### src/rtl/tpg_pkg.sv
// Shared types for the test-pattern generator: the pattern-mode enum and the colour-bar table.
package tpg_pkg;

    typedef enum logic [1:0] {
        TPG_RAMP    = 2'd0,
        TPG_BARS    = 2'd1,
        TPG_CHECKER = 2'd2,
        TPG_SOLID   = 2'd3
    } tpg_mode_e;

    // {R,G,B} enables; entry 0 is the leftmost bar (white) and entry 7 is black
    localparam logic [7:0][2:0] BAR_TBL = {
        3'b000, 3'b001, 3'b100, 3'b101, 3'b010, 3'b011, 3'b110, 3'b111
    };

    function automatic logic [2:0] bar_en(input logic [2:0] idx);
        return BAR_TBL[idx];
    endfunction

endpackage

### src/rtl/tpg_timing.sv
// Raster counters, frame counter and frame-start configuration latch, plus the combinational
// hs/vs/de/sof decode and active-area coordinates. Exposes edge_c when TPG_BORDER_EN is defined.
module tpg_timing
    import tpg_pkg::*;
#(
    parameter int H_BITS  = 12,
    parameter int V_BITS  = 12,
    parameter int FC_BITS = 16
) (
    input  logic               clk,
    input  logic               rst_n,
    input  logic               en,
    input  logic [1:0]         mode,
    input  logic [H_BITS-1:0]  tHS_START,
    input  logic [H_BITS-1:0]  tHS_END,
    input  logic [H_BITS-1:0]  tHACT_START,
    input  logic [H_BITS-1:0]  tHACT_END,
    input  logic [H_BITS-1:0]  tH_END,
    input  logic [V_BITS-1:0]  tVS_START,
    input  logic [V_BITS-1:0]  tVS_END,
    input  logic [V_BITS-1:0]  tVACT_START,
    input  logic [V_BITS-1:0]  tVACT_END,
    input  logic [V_BITS-1:0]  tV_END,
    output tpg_mode_e          mode_eff,
    output logic [H_BITS-1:0]  xa,
    output logic [V_BITS-1:0]  ya,
    output logic               hs_c,
    output logic               vs_c,
    output logic               de_c,
    output logic               sof_c,
    output logic [FC_BITS-1:0] frame_cnt
`ifdef TPG_BORDER_EN
   ,output logic               edge_c
`endif
);

    typedef struct packed {
        logic [1:0]        mode;
        logic [H_BITS-1:0] hs_s, hs_e, ha_s, ha_e, h_end;
        logic [V_BITS-1:0] vs_s, vs_e, va_s, va_e, v_end;
    } cfg_t;

    logic [H_BITS-1:0]  x_q, x_d;
    logic [V_BITS-1:0]  y_q, y_d;
    logic [FC_BITS-1:0] fc_q, fc_d;
    cfg_t               cfg_q, cfg_d, cfg_live, cfg;
    logic               origin;

    assign cfg_live = {mode, tHS_START, tHS_END, tHACT_START, tHACT_END, tH_END,
                       tVS_START, tVS_END, tVACT_START, tVACT_END, tV_END};
    assign origin   = (x_q == '0) && (y_q == '0);

    // The origin pixel already runs on the values being captured, so a frame is self-consistent
    assign cfg = origin ? cfg_live : cfg_q;

    always_comb begin
        x_d   = x_q;
        y_d   = y_q;
        fc_d  = fc_q;
        cfg_d = cfg_q;
        if (en) begin
            if (origin) cfg_d = cfg_live;
            if (x_q == cfg.h_end) begin
                x_d = '0;
                if (y_q == cfg.v_end) begin
                    y_d  = '0;
                    fc_d = fc_q + FC_BITS'(1);
                end else begin
                    y_d = y_q + V_BITS'(1);
                end
            end else begin
                x_d = x_q + H_BITS'(1);
            end
        end
    end

    always_ff @(posedge clk or negedge rst_n) begin
        if (!rst_n) begin
            x_q   <= '0;
            y_q   <= '0;
            fc_q  <= '0;
            cfg_q <= '0;
        end else begin
            x_q   <= x_d;
            y_q   <= y_d;
            fc_q  <= fc_d;
            cfg_q <= cfg_d;
        end
    end

    always_comb begin
        hs_c  = (x_q >= cfg.hs_s) && (x_q < cfg.hs_e);
        vs_c  = (y_q >= cfg.vs_s) && (y_q < cfg.vs_e);
        de_c  = (x_q >= cfg.ha_s) && (x_q < cfg.ha_e) &&
                (y_q >= cfg.va_s) && (y_q < cfg.va_e);
        sof_c = de_c && (x_q == cfg.ha_s) && (y_q == cfg.va_s);
        xa    = x_q - cfg.ha_s;
        ya    = y_q - cfg.va_s;
    end

`ifdef TPG_BORDER_EN
    assign edge_c = (xa == '0) || (x_q == cfg.ha_e - H_BITS'(1)) ||
                    (ya == '0) || (y_q == cfg.va_e - V_BITS'(1));
`endif

    assign mode_eff  = tpg_mode_e'(cfg.mode);
    assign frame_cnt = fc_q;

endmodule

### src/rtl/tpg_gen.sv
// Video timing and test-pattern generator top: pattern mux and registered outputs.
// Optional macro TPG_BORDER_EN draws a one-pixel white border around the active area in modes 0-2.
module tpg_gen
    import tpg_pkg::*;
#(
    parameter int PW        = 8,
    parameter int H_BITS    = 12,
    parameter int V_BITS    = 12,
    parameter int BAR_SHIFT = 4,
    parameter int CHK_SHIFT = 3,
    parameter int FC_BITS   = 16
) (
    input  logic               clk,
    input  logic               rst_n,
    input  logic               en,
    input  logic [1:0]         mode,
    input  logic [3*PW-1:0]    solid_rgb,
    input  logic [H_BITS-1:0]  tHS_START,
    input  logic [H_BITS-1:0]  tHS_END,
    input  logic [H_BITS-1:0]  tHACT_START,
    input  logic [H_BITS-1:0]  tHACT_END,
    input  logic [H_BITS-1:0]  tH_END,
    input  logic [V_BITS-1:0]  tVS_START,
    input  logic [V_BITS-1:0]  tVS_END,
    input  logic [V_BITS-1:0]  tVACT_START,
    input  logic [V_BITS-1:0]  tVACT_END,
    input  logic [V_BITS-1:0]  tV_END,
    output logic               hs,
    output logic               vs,
    output logic               de,
    output logic [3*PW-1:0]    rgb,
    output logic               sof,
    output logic [FC_BITS-1:0] frame_cnt
);

    localparam logic [H_BITS-1:0] BAR_MAX = H_BITS'(7);

    tpg_mode_e          mode_eff;
    logic [H_BITS-1:0]  xa, bar_full;
    logic [V_BITS-1:0]  ya;
    logic               hs_c, vs_c, de_c, sof_c;
    logic [PW-1:0]      ramp_v;
    logic [2:0]         bar_idx, bar_rgb;
    logic [3*PW-1:0]    pix;
    logic               hs_q, hs_d, vs_q, vs_d, de_q, de_d, sof_q, sof_d;
    logic [3*PW-1:0]    rgb_q, rgb_d;
`ifdef TPG_BORDER_EN
    logic               edge_c;
`endif

    tpg_timing #(
        .H_BITS  (H_BITS),
        .V_BITS  (V_BITS),
        .FC_BITS (FC_BITS)
    ) u_timing (
        .clk         (clk),
        .rst_n       (rst_n),
        .en          (en),
        .mode        (mode),
        .tHS_START   (tHS_START),
        .tHS_END     (tHS_END),
        .tHACT_START (tHACT_START),
        .tHACT_END   (tHACT_END),
        .tH_END      (tH_END),
        .tVS_START   (tVS_START),
        .tVS_END     (tVS_END),
        .tVACT_START (tVACT_START),
        .tVACT_END   (tVACT_END),
        .tV_END      (tV_END),
        .mode_eff    (mode_eff),
        .xa          (xa),
        .ya          (ya),
        .hs_c        (hs_c),
        .vs_c        (vs_c),
        .de_c        (de_c),
        .sof_c       (sof_c),
        .frame_cnt   (frame_cnt)
`ifdef TPG_BORDER_EN
       ,.edge_c      (edge_c)
`endif
    );

    always_comb begin
        ramp_v   = PW'(xa) + PW'(ya) + PW'(frame_cnt);
        bar_full = xa >> BAR_SHIFT;
        bar_idx  = (bar_full > BAR_MAX) ? 3'd7 : bar_full[2:0];
        bar_rgb  = bar_en(bar_idx);
        case (mode_eff)
            TPG_RAMP:    pix = {ramp_v, ramp_v, ramp_v};
            TPG_BARS:    pix = {{PW{bar_rgb[2]}}, {PW{bar_rgb[1]}}, {PW{bar_rgb[0]}}};
            TPG_CHECKER: pix = {(3*PW){xa[CHK_SHIFT] ^ ya[CHK_SHIFT]}};
            default:     pix = solid_rgb;
        endcase
`ifdef TPG_BORDER_EN
        if (edge_c && (mode_eff != TPG_SOLID)) pix = '1;
`endif
        if (!de_c) pix = '0;
    end

    // Output stage freezes with the counters when en is low
    always_comb begin
        hs_d  = hs_q;
        vs_d  = vs_q;
        de_d  = de_q;
        sof_d = sof_q;
        rgb_d = rgb_q;
        if (en) begin
            hs_d  = hs_c;
            vs_d  = vs_c;
            de_d  = de_c;
            sof_d = sof_c;
            rgb_d = pix;
        end
    end

    always_ff @(posedge clk or negedge rst_n) begin
        if (!rst_n) begin
            hs_q  <= 1'b0;
            vs_q  <= 1'b0;
            de_q  <= 1'b0;
            sof_q <= 1'b0;
            rgb_q <= '0;
        end else begin
            hs_q  <= hs_d;
            vs_q  <= vs_d;
            de_q  <= de_d;
            sof_q <= sof_d;
            rgb_q <= rgb_d;
        end
    end

    assign hs  = hs_q;
    assign vs  = vs_q;
    assign de  = de_q;
    assign sof = sof_q;
    assign rgb = rgb_q;

endmodule

### config.mk
export PLATFORM = ihp-sg13g2
export DESIGN_NAME = tpg_gen
export DESIGN_NICKNAME = d
export VERILOG_FILES = /design/src/rtl/tpg_pkg.sv /design/src/rtl/tpg_timing.sv /design/src/rtl/tpg_gen.sv
export SDC_FILE = /design/constraint.sdc
export NUM_CORES = 1
export LEC_CHECK = 0
export BUFFER_PORTS_ARGS = -buffer_cell sg13g2_buf_1
export CORE_ASPECT_RATIO = 1.5
export CORE_MARGIN = 18
export CORE_UTILIZATION = 59
export DETAILED_ROUTE_END_ITERATION = 8
export PLACE_DENSITY = 0.82
export SLEW_MARGIN = 0
export SYNTH_ARGS = -nofsm -noshare
export SYNTH_HDL_FRONTEND = slang
export SYNTH_SLANG_ARGS = --single-unit
### constraint.sdc
create_clock -name clk -period 3.33 [get_ports clk]
set_clock_uncertainty 0.2 [all_clocks]
set_input_delay 0.666 -clock clk [delete_from_list [all_inputs] [get_ports clk]]
set_output_delay 0.666 -clock clk [all_outputs]
set_load 0.01 [all_outputs]
Word-level counts from Yosys, hierarchy flattened
Memories as Yosys holds them, arrays and structs flattened.
Cells that the tools add are included.
{ "classes": {"n_addsub": 7, "mul": 0, "div_mod_pow": 0, "n_lt_le_gt_ge": 10, "n_eq_ne": 6, "shift": 0, "muxes": 7, "bitwise": 1, "n_reduce_logical": 13} }
{ "op_table": {"columns": ["operator", "count"], "rows": [
  ["122-bit two-way mux", 1],
  ["24-bit case mux with 3 select lines", 1],
  ["12-bit == test", 4],
  ["12-bit greater-or-equal comparator", 4],
  ["12-bit < comparator", 4],
  ["12-bit by 1-bit adder with 12-bit output, second input constant", 2],
  ["12-bit logical NOT", 2],
  ["12-bit two-way mux", 2],
  ["24-bit two-way mux", 1],
  ["16-bit by 1-bit adder with 16-bit output, second input constant", 1],
  ["8-bit adder", 2],
  ["12-bit subtractor", 1],
  ["8-bit by 3-bit > comparator with 1-bit output, second input constant", 1],
  ["1-bit logical AND", 8],
  ["8-bit subtractor", 1],
  ["3-bit two-way mux", 2],
  ["3-bit by 4-bit < comparator with 1-bit output, second input constant", 1],
  ["3-bit AND reduction", 1],
  ["2-bit by 1-bit == test with 1-bit output, second input constant", 1],
  ["2-bit == test, second input constant", 1],
  ["2-bit logical NOT", 1],
  ["2-bit AND reduction", 1],
  ["1-bit bitwise XOR", 1]
]} }
{ "word_totals": {"ff_bits": 190, "latch_bits": 0, "mem_bits_rw": 0, "mem_bits_ro": 24, "input_bits": 149, "output_inout_bits": 44, "memories": 1} }
{ "mem_list": {"columns": ["name", "depth", "word_bits", "read_ports", "rd_ports_with_merged_regs", "wr", "line_no", "source"], "rows": [
  ["(name not given)", 8, 3, 1, 0, 0, "tpg_pkg.sv:17", "return BAR_TBL[idx];"]
]} }

Depth between registers and ports, before layout
Gate-level depths: netlist (run 1).
{ "depth": {"depth_word": 10, "depth_mapped": 22, "ltp_nobuf": 14} }

By module
Synthesis (run 1) repeated with hierarchy kept, for this count alone.
{ "unflattened": {"cells_unflattened": 1486, "hier_area_um2": 23687.7} }
{ "by_module_without_submodules": {"columns": ["mod", "n_inst", "cells_each", "area_per_inst_um2", "seq_area_each_um2"], "rows": [
  ["tpg_timing", 1, 1235, 20059.4, 7936.2],
  ["tpg_gen", 1, 251, 3628.3, 1371.7]
]} }

Least setup slack after synthesis (run 1)
Ideal clock, no wire load.
{ "synth_path": {"kind": "input port to flip-flop", "startpoint": "input port tHACT_START[0]", "endpoint": "register rgb_q[15], in the netlist rgb[15]", "setup_ps": 138, "arrival_ps": 2669, "required_ps": 2992, "slack_ps": 323, "stages": 18, "cell_sequence": "buf_1 nor2b_1 o21ai_1 nand3_1 a21oi_1 a221oi_1 o21ai_1 a221oi_1 buf_2 or3_1 and4_1 or4_1 buf_1 a21o_1 buf_2 a21o_1 a22oi_1 nand4_1"} }
{ "synth_via": {"elab_chain_len": 8, "elab_cells_between_ends": 15, "cone_classes": "add/sub (3); order compare (2); mux (5); bitwise (1); reduce/logical (3); memory (1)"} }
{ "synth_lines": {"columns": ["element", "line_no", "source"], "rows": [
  ["start, declared", "tpg_gen.sv:20", "input logic [H_BITS-1:0] tHACT_START,"],
  ["122-bit two-way mux *", "tpg_timing.sv:54", "assign cfg = origin ? cfg_live : cfg_q;"],
  ["12-bit subtractor", "tpg_timing.sv:97", "xa = x_q - cfg.ha_s;"],
  ["8-bit by 3-bit > comparator with 1-bit output", "tpg_gen.sv:86", "bar_idx = (bar_full > BAR_MAX) ? 3'd7 : bar_full[2:0];"],
  ["3-bit two-way mux", "tpg_gen.sv:86", null],
  ["memory read 8 x 3 bit", null, null],
  ["3-bit two-way mux (implied by the code)", "tpg_pkg.sv:17", null],
  ["24-bit case mux with 3 select lines", "tpg_gen.sv:88", "case (mode_eff)"],
  ["24-bit two-way mux *", "tpg_gen.sv:97", "if (!de_c) pix = '0;"],
  ["end signal, assigned", "tpg_gen.sv:128", "rgb_q <= rgb_d;"],
  ["end, declared", "tpg_gen.sv:46", "logic [3*PW-1:0] rgb_q, rgb_d;"]
]} }
Mark *: on every way between the ends. The rest lies on a longest branch, timed or not. The select of a mux whose other input is x is not followed.
A chain may end at the register's enable or synchronous reset.

Worst setup path after layout (run 1)
{ "layout_path": {"startpoint": "register u_timing.y_q[0]", "endpoint": "register rgb_q[15], in the netlist rgb[15]"} }
{ "layout_via": {"elab_chain_len": 10, "elab_cells_between_ends": 24, "cone_classes": "add/sub (4); order compare (5); eq/ne (2); mux (5); bitwise (1); reduce/logical (6); memory (1)"} }
{ "layout_lines": {"columns": ["element", "line_no", "source"], "rows": [
  ["start, declared", "tpg_timing.sv:44", "logic [V_BITS-1:0] y_q, y_d;"],
  ["start signal, assigned", "tpg_timing.sv:85", "y_q <= y_d;"],
  ["12-bit logical NOT", "tpg_timing.sv:51", "assign origin = (x_q == '0) && (y_q == '0);"],
  ["1-bit logical AND", "tpg_timing.sv:51", null],
  ["122-bit two-way mux", "tpg_timing.sv:54", null],
  ["12-bit subtractor", "tpg_timing.sv:97", null],
  ["8-bit by 3-bit > comparator with 1-bit output", "tpg_gen.sv:86", null],
  ["3-bit two-way mux", "tpg_gen.sv:86", null],
  ["memory read 8 x 3 bit", null, null],
  ["3-bit two-way mux (implied by the code)", "tpg_pkg.sv:17", null],
  ["24-bit case mux with 3 select lines", "tpg_gen.sv:88", null],
  ["24-bit two-way mux *", "tpg_gen.sv:97", null]
]} }
Marks and branches as above.

==> impl_summary.md, run 1 <==
Run status
The flow ran to the end, but the final reports show violations. The final reports fail on max-fanout violations.

Drt
The detailed router finished its first iteration with 1,002 violations. The number of vias after detailed routing is 13.6k. After detailed routing, the number of remaining DRC violations is 0. The average detailed-routed wire length per instance is 31.3 µm. The routed wire length on Metal3 is 24,000 µm.

The detail-routed via count per cell is 7.11. The routed design has 60,000 µm of wire. The first detailed-routing pass ran for 5 iterations. The routed length on Metal2 is 29,200 µm. In this run the remaining antenna-violating nets after routing total 0. The total length of routed Metal4 wires is 6710 µm.

Critical path
Counting cells, the worst reg-to-reg path comes to 14. The worst setup path is of the flip-flop to flip-flop kind. The critical path arrival is 3190 ps. STA classifies the critical path endpoint as a flip-flop.

The required time at the worst-slack endpoint is 3360 ps. The worst reg2reg path startpoint is u_timing.y_q[0]$_DFFE_PN0P_. The worst setup path startpoint is u_timing.y_q[0]$_DFFE_PN0P_. The maximum fanout along the worst path is 8. STA classifies the critical path startpoint as a flip-flop.

Die
The y dimension of the die is 289 µm. The number of tapcells is 0. The initial utilization of the core area, before any placement, comes to 60.0%. The row count is 66. The total area inside the core boundary comes to 41,900 µm². 193 I/O pins were placed. The die covers 59,100 µm². The die extent in x is 205 µm.

Power and ir drop
For this design the static power due to leakage is 1050 nW. The maximum ir drop on the vdd rail is 6660 µV. Power spread over the standard cell area amounts to 267 nW/µm². The design draws 7.46 mW.

Min path
The path type of the worst min-delay path is flip-flop to flip-flop. In this run the most critical hold path is launched from u_timing.frame_cnt[9]$_DFFE_PN0P_. Along the worst hold path, the cell count comes to 1.

Cells and area
The filler cells instantiated in the layout total 2,029. The ratio of cells with drive above 1 in the final layout is 5.17%. After the last flow step, the layout net total stands at 2,065. The post-synthesis to final-layout area growth is 11.0%. Once layout is done, the placed cells without fillers occupy 27,900 µm².

For this run, the share of the core covered by cells in the final layout is 66.6%. The count of antenna diodes in the layout is 0.

STA
The total count of hold-check failures in the final report came to 0. The max-fanout violation count is 1. The maximum clock frequency is 317 MHz. The headroom to the max-slew limit is 80.2%. Setup repair after global routing could not meet its margin everywhere.

Hold is met by 79.8 ps. The max-slew violation count is 0. For the pin with the worst max-slew slack, the measured transition is 496 ps.

After layout, the minimum clock period comes to 3160 ps. The part of the cycle the worst path needs is 94.8%. The number of setup violations in the final report is 0.

GRT
The number of global-route vias before repair came to 12.9k. The number of antenna violations at the first check in global routing is 0. The pin count of the biggest net entering global routing is 17. The routing usage on Metal3 is 18.4%.

In the global route stage, overall resource usage came out at 13.2%. The Metal2 global-route usage is 33.9%. The total congestion overflow after global routing is 0. The global routing usage on Metal4 is 2.58%. The wire length of the first global-routing pass is 90,400 µm. The global-route layer with the greatest usage is Metal2.

Clocking
TritonCTS built the clock tree. The clock tree synthesis step divided the H-tree into 5 levels. The clock latency on the worst-skew pair is 390 ps.

The clock-pin slew on the worst setup and hold paths is 40 ps. The clock tree root driver cell is buf_8. Counting along the longest clock path gives a buffer depth of 3. The total CTS buffers is 49. Counting every sink on the clock net gives 190.

Logic synthesis
In the synthesized netlist, the cells that appear most often are dfrbpq_1, mux2_1, a21oi_1. The netlist uses 38 different library cells. The post-synthesis cell area is 25,100 µm².

For this run, the number of Yosys warnings is 1. Synthesis produced 1,663 cells. Of the total synthesized cell area, the portion taken by AND, OR, NAND and NOR gates is 21.9%. The multiplexer share of the synthesized area is 11.9%. Ranked by total cell area, the synthesized netlist is headed by dfrbpq_1, mux2_1, xnor2_1. The compound-gate portion of the synthesized area is 15.2%. The cell with the most instances after synthesis is dfrbpq_1. The net count after synthesis is 1,812. By area, the combinational part of the netlist is dominated by simple AND/OR/NAND/NOR gates. Averaged over all synthesized cells, the footprint is 15.1 µm². The synthesized design contains 190 register bits. The xor/xnor share of the synthesized area is 5.95%. The area share of the largest cell type after synthesis is 37.0%. Of all cell types, the one taking the most synthesized area is dfrbpq_1. For this run, the leading register cell type out of synthesis is dfrbpq_1. The portion of the post-synthesis area used by sequential elements is 37.0%.

Placement
Once placement finished, the instance area stood at 26,300 µm². The estimated wirelength of the detail-placed design is 48,400 µm. The final weighted congestion in routability-driven placement is 0.522. The number of buffer cells added on primary ports is 192.

Flow run
The count of max-cap constraint violations is 0.
-- area by class of cell --
cell class	instances	area, µm²	share of cell area (%)
Clock inverter	2	10.9	0.0390
Clock buffer	49	1500	5.39
Inverter	49	269	0.963
Sequential cell	190	9310	33.4
Timing Repair Buffer	388	2960	10.6
Multi-Input combinational cell	1238	13800	49.6
-- stage by stage --
step	setup TNS, ps	std cells	worst slack, ps
after floorplan	0	1663	323
after global placement	0	1857	135
after detailed placement	0	1857	20.1
after CTS	0	1908	34.0
after global routing	-12.8	1916	-8.68
final	0	1916	174
-- worst max-delay path: stages (launching register included) --
cell      delay [ps]
dfrbpq_1         220
buf_1            270
nand2b_1         170
o21ai_1          120
o21ai_1          120
nand3_1          280
nand3_1          120
a221oi_1         120
o21ai_1          270
nand3_1          210
a221oi_1         240
a21oi_2          160
or2_1            140
a221oi_1         220
nand4_1          140
-- power breakdown --
part | switching [mW] | internal [mW]
combinational | 1.23 | 0.751
sequential | 0.0609 | 3.24
clock | 0.743 | 1.43
-- what timing repair did --
action	4_1_cts	5_1_grt
endpoints found under the hold margin	0	0
setup endpoints to repair	0	27
hold buffers	0	0
setup buffers	0	8
resized for setup	0	11
-- cells by family (layout without fill, tap and decap cells) --
kind of cell              after synthesis  in the layout
muxes                                 163            163
xor gates and xnor gates              103            103
AOI/OAI and AO/OA                     374            374
buffers and inverters                 235            488
and+or+nand+nor                       598            598
DFF                                   190            190
-- routing by layer --
layer	share of wire, %	up-vias
Metal5	0.030	-
Metal1	-	6488
Metal2	49	6328
Metal3	40	791
Metal4	11	8
-- layout by cell type (no fill, tap or decap), types with 38 or more instances in the layout --
cell type	instances
nand3_1	76
nand2_1	117
a21oi_1	134
nor2_1	112
dfrbpq_1	190
inv_1	50
xnor2_1	90
o21ai_1	127
mux2_1	161
buf_1	360
and2_1	46
buf_8	38
a221oi_1	44
-- worst paths after layout --
kind,slack (ps),to
worst max-delay path,170,rgb[15]$_DFFE_PN0P_
worst min-delay path,80,u_timing.frame_cnt[9]$_DFFE_PN0P_
worst max register to register,170,rgb[15]$_DFFE_PN0P_
worst min register to register,80,u_timing.frame_cnt[9]$_DFFE_PN0P_
max in group asynchronous,1620,u_timing.cfg_q[22]$_DFFE_PN0P_
min in group asynchronous,480,u_timing.cfg_q[34]$_DFFE_PN0P_
-- flip-flops by register name, indices dropped and copies added (netlist names) --
signal	flops
u_timing.cfg_q	122
rgb	24
u_timing.frame_cnt	16
u_timing.x_q	12
u_timing.y_q	12
de	1
hs	1
sof	1
vs	1
Note: power is estimated with default switching activity, not from simulation.
==> inputs of run 2 (changes only) <==
--- a/config.mk
+++ b/config.mk
@@ -8,9 +8,8 @@
 export BUFFER_PORTS_ARGS = -buffer_cell sg13g2_buf_1
 export CORE_ASPECT_RATIO = 1.5
 export CORE_MARGIN = 18
-export CORE_UTILIZATION = 59
+export CORE_UTILIZATION = 35
 export DETAILED_ROUTE_END_ITERATION = 8
-export PLACE_DENSITY = 0.82
 export SLEW_MARGIN = 0
 export SYNTH_ARGS = -nofsm -noshare
 export SYNTH_HDL_FRONTEND = slang
==> run 2 against run 1 <==
  * The flow still finishes with violations (max-fanout violations)
  * Register-to-register slack improved by 20 ps
  * Hold slack worse by 6.5 ps
  * Clock-buffer cell count did not move
  * Cell count is 1.8% higher
  * Die area increased by 57%
  * Clock power up 37%
  * First-iteration DRC count down 9.6%
  * Power increased by 12%
  * Worst setup slack improved by 21 ps
  * Final area grew 3.5%
  * Non-clock buffer count is 34 higher
  * Critical path type unchanged
  * Largest cell class unchanged
  * Largest power group unchanged
==> impl_summary.md, run 2 (synthesis results as in run 1) <==
GRT
The number of global-route vias before repair is 13.0k (+0.95%). The pin count of the biggest net entering global routing is 17 (unchanged). The total congestion overflow after global routing is 0 (unchanged). The aggregate global-route resource usage was 9.28% (-3.9 points). The wire length of the first global-routing pass is 97,200 µm (+7.5%). The number of antenna violations at the first check in global routing was 0 (unchanged).

Cells and area
The post-route cell area was 28,900 µm² (+3.5%). The post-layout net count is 2,099 (+1.6%). The number of flip-flops under the largest register name is 122 (unchanged). The ratio of cells with drive above 1 in the final layout is 5.38% (+0.22 points).

The total of fill cells in the finished design came to 4,405 (+120%). The post-route non-filler standard cell count was 1,950 (+1.8%). Leaving out fill and tap cells, the most frequent cell in the layout is buf_1. The post-route core utilization came to 40.7% (-26 points). In the layout the commonest cells are buf_1, dfrbpq_1, mux2_1. The post-synthesis to final-layout area growth is 14.8%.

Counting flops per register, the top entry is u_timing.cfg_q. The count of antenna diodes in the layout is 0 (unchanged).

Placement
The estimated wirelength of the detail-placed design is 54,700 µm (+13%). The final weighted congestion in routability-driven placement is 0.500 (-4.2%). The post-placement setup slack came to 34.9 ps (+14.8 ps). The post-detailed-placement cell area is 26,500 µm² (+0.65%). The number of buffer cells added on primary ports was 192 (unchanged). The number of placed instances with taps included is 1,885 (+1.5%).

Critical path
The required time at the worst-slack endpoint is 3310 ps (-50 ps). The type of element launching the critical path is a flip-flop. The peak per-stage delay on the critical path is 230 ps (-50 ps). The type of the worst setup path is flip-flop to flip-flop. The master of the slowest instance on the critical path is and4_2. The critical path goes through nor4_2 > nand4_1 > nor2_2 > buf_2 > buf_1 > buf_1 > buf_1 > mux2_1 > xnor2_1 > nand2_1 > nor4_1 > buf_2 > and3_2 > and3_1 > and4_2 > and4_1 > and2_2 > nand4_1 > xnor2_1. The critical path arrival was 3110 ps (-80 ps).

The maximum fanout along the worst path is 6 (-2). The most numerous cell type found on the critical path is buf_1. The worst setup path is captured at a flip-flop.

STA
The final hold slack is 73.3 ps (-6.52 ps). The total count of hold-check failures in the final report was 0 (unchanged). The maximum clock frequency was 319 MHz (+0.66%). The setup slack after layout is 195 ps (+20.8 ps). The number of setup violations in the final report is 0 (unchanged). The max-fanout violation count is 1 (unchanged). The slew of the pin with the lowest slew margin is 489 ps (-7.14 ps). The setup TNS after final layout is 0 ps (unchanged). The minimum clock period came to 3140 ps (-20.8 ps). The max-slew violation count is 0 (unchanged). The part of the cycle the worst path needs is 94.1% (-0.62 points). The headroom to the max-slew limit is 80.5% (+0.28 points).

Clocking
The clock tree root driver cell is buf_16. The total clock sinks is 190 (unchanged). The total CTS buffers is 49 (unchanged). TritonCTS built the clock tree. The maximum clock insertion buffer count is 3 (unchanged).

The H-tree depth reported by CTS came to 5 (unchanged). The clock latency on the worst-skew pair is 300 ps (-90 ps). The clock-pin slew on the worst setup and hold paths is 20 ps (-20 ps).

Drt
The detail-routed via count per cell is 6.81 (-4.2%). The number of vias after detailed routing is 13.3k (-2.5%). The post-detailed-routing wire length came to 65,900 µm (+9.8%). The antenna violation net count after detailed routing was 0 (unchanged). The number of search-and-repair iterations in the first detailed-routing pass is 5 (unchanged).

The number of remaining DRC errors is 0 (unchanged). The first-iteration detailed-routing DRC count is 906 (-9.6%). The average detailed-routed wire length per instance was 33.8 µm (+7.9%).

Power and ir drop
The leakage power is 2800 nW (+170%). The total power was 8.36 mW (+12%). The power per cell area came to 290 nW/µm² (+8.3%).

The maximum ir drop on the vdd rail was 16,900 µV (+150%).

Die
The y dimension of the die is 364 µm (+26%). The number of tapcells is 0 (unchanged). The die area is 92,800 µm² (+57%). The die extent in x is 255 µm (+25%). The placeable core region is 71,000 µm² (+69%).

The row count is 86 (+30%). The number of I/O pins is 193 (unchanged). The starting utilization of the core area was 35.4% (-25 points).

Flow run
The count of max-cap constraint violations is 0 (unchanged).

Min path
The path type of the worst min-delay path is flip-flop to flip-flop.

Run status
The final reports fail on max-fanout violations. The flow ran to the end, but the final reports show violations.
run 2: cell count changes in the layout (fill, tap and decap cells not counted), moves of 3 or more:
cell	previous run	this run
buf_8	38	3
buf_16	16	49
buf_1	360	392
buf_4	4	7
run 2: layout make-up:
| cell class | instances | area, µm² | area share, % |
|---|---|---|---|
| Timing Repair Buffer | 422 | 3200 | 11.1 |
| Sequential cell | 190 | 9310 | 32.2 |
| Clock inverter | 2 | 10.9 | 0.0377 |
| Multi-Input combinational cell | 1238 | 13900 | 48.0 |
| Inverter | 49 | 269 | 0.930 |
| Clock buffer | 49 | 2220 | 7.70 |
run 2: timing repair:
action                     4_1_cts  5_1_grt
hold buffers                     0        0
setup buffers                    0       14
hold endpoints to repair         0        0
setup endpoints to repair        0       26
gates resized for setup          0       21
run 2: critical path, delay by kind of cell (launching register included):
kind | cells | cell delay, ps
and+or+nand+nor | 11 | 1740
buffers and inverters | 5 | 500
xor gates and xnor gates | 2 | 190
DFF | 1 | 200
muxes | 1 | 180
run 2: final timing paths:
path	from	endpoint	slack (ps)	cells after the start
max	u_timing.y_q[6]$_DFFE_PN0P_	u_timing.frame_cnt[15]$_DFFE_PN0P_	190	19
min	u_timing.frame_cnt[15]$_DFFE_PN0P_	u_timing.frame_cnt[15]$_DFFE_PN0P_	70	1
max reg2reg	u_timing.y_q[6]$_DFFE_PN0P_	u_timing.frame_cnt[15]$_DFFE_PN0P_	190	19
min reg2reg	u_timing.frame_cnt[15]$_DFFE_PN0P_	u_timing.frame_cnt[15]$_DFFE_PN0P_	70	1
max in group asynchronous	rst_n	rgb[10]$_DFFE_PN0P_	1600	4
min in group asynchronous	rst_n	u_timing.cfg_q[107]$_DFFE_PN0P_	720	2
run 2: report_power, final:
group	total, mW	switching, mW	internal [mW]
clock	2.98	0.849	2.13
sequential	3.31	0.0604	3.25
combinational	2.06	1.28	0.781
total	8.36	2.19	6.16
run 2: per-layer routing:
layer / wire (µm) / track usage [%] / vias up
Metal1: - / - / 6558
Metal2: 33400 / 23.7 / 6203
Metal3: 28200 / 14.0 / 510
Metal4: 4210 / 0.471 / 7
Metal5: 35 / 0 / -
==> inputs of run 3 (changes only) <==
--- a/config.mk
+++ b/config.mk
@@ -10,6 +10,7 @@
 export CORE_MARGIN = 18
 export CORE_UTILIZATION = 35
 export DETAILED_ROUTE_END_ITERATION = 8
+export RECOVER_POWER = 50
 export SLEW_MARGIN = 0
 export SYNTH_ARGS = -nofsm -noshare
 export SYNTH_HDL_FRONTEND = slang
==> run 3 against run 2 <==
  * The flow still finishes with violations (max-fanout violations)
  * Die area unchanged
  * Via count is essentially flat
  * Worst setup slack got worse by 4.9 ps
  * Sequential power hardly changed
  * Final area about the same
  * Clock power about the same
  * Sequential share of layout area is essentially flat
  * Combinational power about the same
  * Core utilization hardly changed
  * First-iteration DRC count decreased by 1.8%
  * Power hardly changed
==> impl_summary.md, run 3 (synthesis results as in run 1) <==
Run status
The run finished, with violations left. The final reports fail on max-fanout violations.

Clocking
The total clock sinks came to 190 (unchanged). The number of hold-repair buffers added at the cts stage is 0 (unchanged). The clock latency on the worst-skew pair is 300 ps (about the same).

The maximum clock insertion buffer count is 3 (unchanged). The total CTS buffers is 49 (unchanged). The H-tree depth reported by CTS is 5 (unchanged). The clock tree root driver cell is buf_16. The clock-pin slew on the worst setup and hold paths is 20 ps (about the same). TritonCTS built the clock tree.

Placement
The number of buffer cells added on primary ports came to 192 (unchanged). The estimated wirelength of the detail-placed design came to 54,700 µm (unchanged). The post-detailed-placement cell area came to 26,500 µm² (unchanged). The final weighted congestion in routability-driven placement came to 0.500 (unchanged).

Critical path
The maximum fanout along the worst path was 6 (unchanged). The critical path is of the flip-flop to flip-flop type. The worst reg2reg path depth is 19 (unchanged). The peak per-stage delay on the critical path is 230 ps (about the same). The worst reg2reg path startpoint is u_timing.y_q[6]$_DFFE_PN0P_.

The required time at the worst-slack endpoint was 3310 ps (about the same). In this run the worst setup path begins at u_timing.y_q[6]$_DFFE_PN0P_. The type of element launching the critical path is a flip-flop. The slowest stage of the critical path belongs to the cell and4_2. The cell that appears most often on the critical path is buf_1.

The endpoint identified for the worst register-to-register timing path is u_timing.frame_cnt[15]$_DFFE_PN0P_. Traced cell by cell, the critical path runs through nor4_2 > nand4_1 > nor2_2 > buf_2 > buf_1 > buf_1 > buf_1 > mux2_1 > xnor2_1 > nand2_1 > nor4_1 > buf_2 > and3_2 > and3_1 > and4_2 > and4_1 > and2_2 > nand4_1 > xnor2_1. The endpoint class of the critical path is a flip-flop. The critical path arrival is 3120 ps (about the same). The setup slack of the most critical reg-to-reg path is 190 ps (about the same).

Die
The number of tapcells is 0 (unchanged). The number of I/O pins is 193 (unchanged). The y dimension of the die came to 364 µm (unchanged). The die extent in x came to 255 µm (unchanged).

The placeable core region is 71,000 µm² (unchanged). The starting utilization of the core area was 35.4% (unchanged). The row count is 86 (unchanged).

The die area was 92,800 µm² (unchanged).

Drt
The post-detailed-routing wire length is 65,900 µm (about the same). The number of search-and-repair iterations in the first detailed-routing pass is 5 (unchanged). The antenna violation net count after detailed routing is 0 (unchanged). The average detailed-routed wire length per instance is 33.8 µm (about the same).

The number of vias after detailed routing is 13.3k (-0.083%). The number of remaining DRC errors was 0 (unchanged). The first-iteration detailed-routing DRC count was 890 (-1.8%). The detail-routed via count per cell came to 6.80 (about the same).

STA
The max-slew violation count was 0 (unchanged). The maximum clock frequency is 318 MHz (-0.16%). The max-fanout violation count was 1 (unchanged). The setup TNS after final layout is 0 ps (unchanged). The headroom to the max-slew limit is 80.4% (about the same). The slew of the pin with the lowest slew margin is 490 ps (+1.76 ps). The minimum clock period is 3140 ps (+4.90 ps).

The number of setup violations in the final report is 0 (unchanged). The final hold slack is 73.3 ps (-0.000200 ps). The total count of hold-check failures in the final report is 0 (unchanged). The part of the cycle the worst path needs is 94.3% (+0.15 points).

Cells and area
The total of fill cells in the finished design is 4,406 (+0.023%). The count of antenna diodes in the layout came to 0 (unchanged). The library cell used most frequently in the layout, excluding fill and tap cells, is buf_1.

More flip-flops sit in one register than any other, and that register is u_timing.cfg_q. The ratio of cells with drive above 1 in the final layout is 5.33% (-0.051 points). The post-synthesis to final-layout area growth is 14.8% (about the same). The number of flip-flops under the largest register name is 122 (unchanged). The post-route cell area was 28,900 µm² (about the same). In the layout the commonest cells are buf_1, dfrbpq_1, mux2_1. The post-layout net count was 2,099 (unchanged).

Flow run
The count of max-cap constraint violations is 0 (unchanged).

Min path
The path type of the worst min-delay path is flip-flop to flip-flop. The worst hold path startpoint is u_timing.frame_cnt[15]$_DFFE_PN0P_. The number of instances on the worst hold path is 1 (unchanged).

The worst hold path terminates at u_timing.frame_cnt[15]$_DFFE_PN0P_.

GRT
The number of global-route vias before repair is 13.0k (unchanged). The wire length of the first global-routing pass is 97,200 µm (unchanged). The aggregate global-route resource usage is 9.28% (unchanged). The number of antenna violations at the first check in global routing was 0 (unchanged).

The pin count of the biggest net entering global routing is 17 (unchanged). The total congestion overflow after global routing came to 0 (unchanged).

Power and ir drop
The leakage power is 2800 nW (about the same). The total power is 8.36 mW (about the same). The maximum ir drop on the vdd rail is 16,900 µV (about the same). The power per cell area came to 290 nW/µm² (about the same).
-- run 3: worst max-delay path: cells and delay by family (launching register included) --
family	cells	cell delay, ps
simple gates	11	1750
buf+inv	5	500
flops	1	200
xor+xnor	2	190
mux	1	180
-- run 3: through the flow --
step	worst slack, ps	utilization [%]	instances
floorplan	323	-	1663
global placement	102	37.3	1885
detailed placement	34.9	37.3	1885
CTS	61.9	40.4	1936
global route	-45.7	40.6	1950
finish	190	40.6	1950
-- run 3: final cells by class --
class,instances,area [µm²],area share [%]
multi-input combinational,1238,13900,48.0
sequential,190,9310,32.3
timing repair buffer,422,3200,11.1
clock buffer,49,2220,7.70
inverter,49,269,0.930
clock inverter,2,10.9,0.0377
-- run 3: what timing repair did --
action / 4_1_cts / 5_1_grt
setup endpoints to repair: 0 / 26
setup buffers: 0 / 14
gates resized for setup: 0 / 21
-- run 3: worst max-delay path by stage --
stage / endpoint / depth (start not counted)
detailed placement: rgb[23]$_DFFE_PN0P_ / 16
floorplan: rgb[15]$_DFFE_PN0P_ / 18
CTS: rgb[15]$_DFFE_PN0P_ / 19
global route: u_timing.frame_cnt[15]$_DFFE_PN0P_ / 19
finish: u_timing.frame_cnt[15]$_DFFE_PN0P_ / 19
global placement: rgb[20]$_DFFE_PN0P_ / 15
-- run 3: routing by layer --
metal / track usage, % / vias up / wire, µm
Metal5: 0 / - / 45
Metal1: - / 6555 / -
Metal3: 14.0 / 507 / 28200
Metal2: 23.7 / 6196 / 33300
Metal4: 0.471 / 9 / 4270
-- run 3: report_power, final --
part	total (mW)	internal, mW	switching (mW)
Combinational	2.06	0.781	1.28
Clock	2.98	2.13	0.848
Sequential	3.31	3.25	0.0602
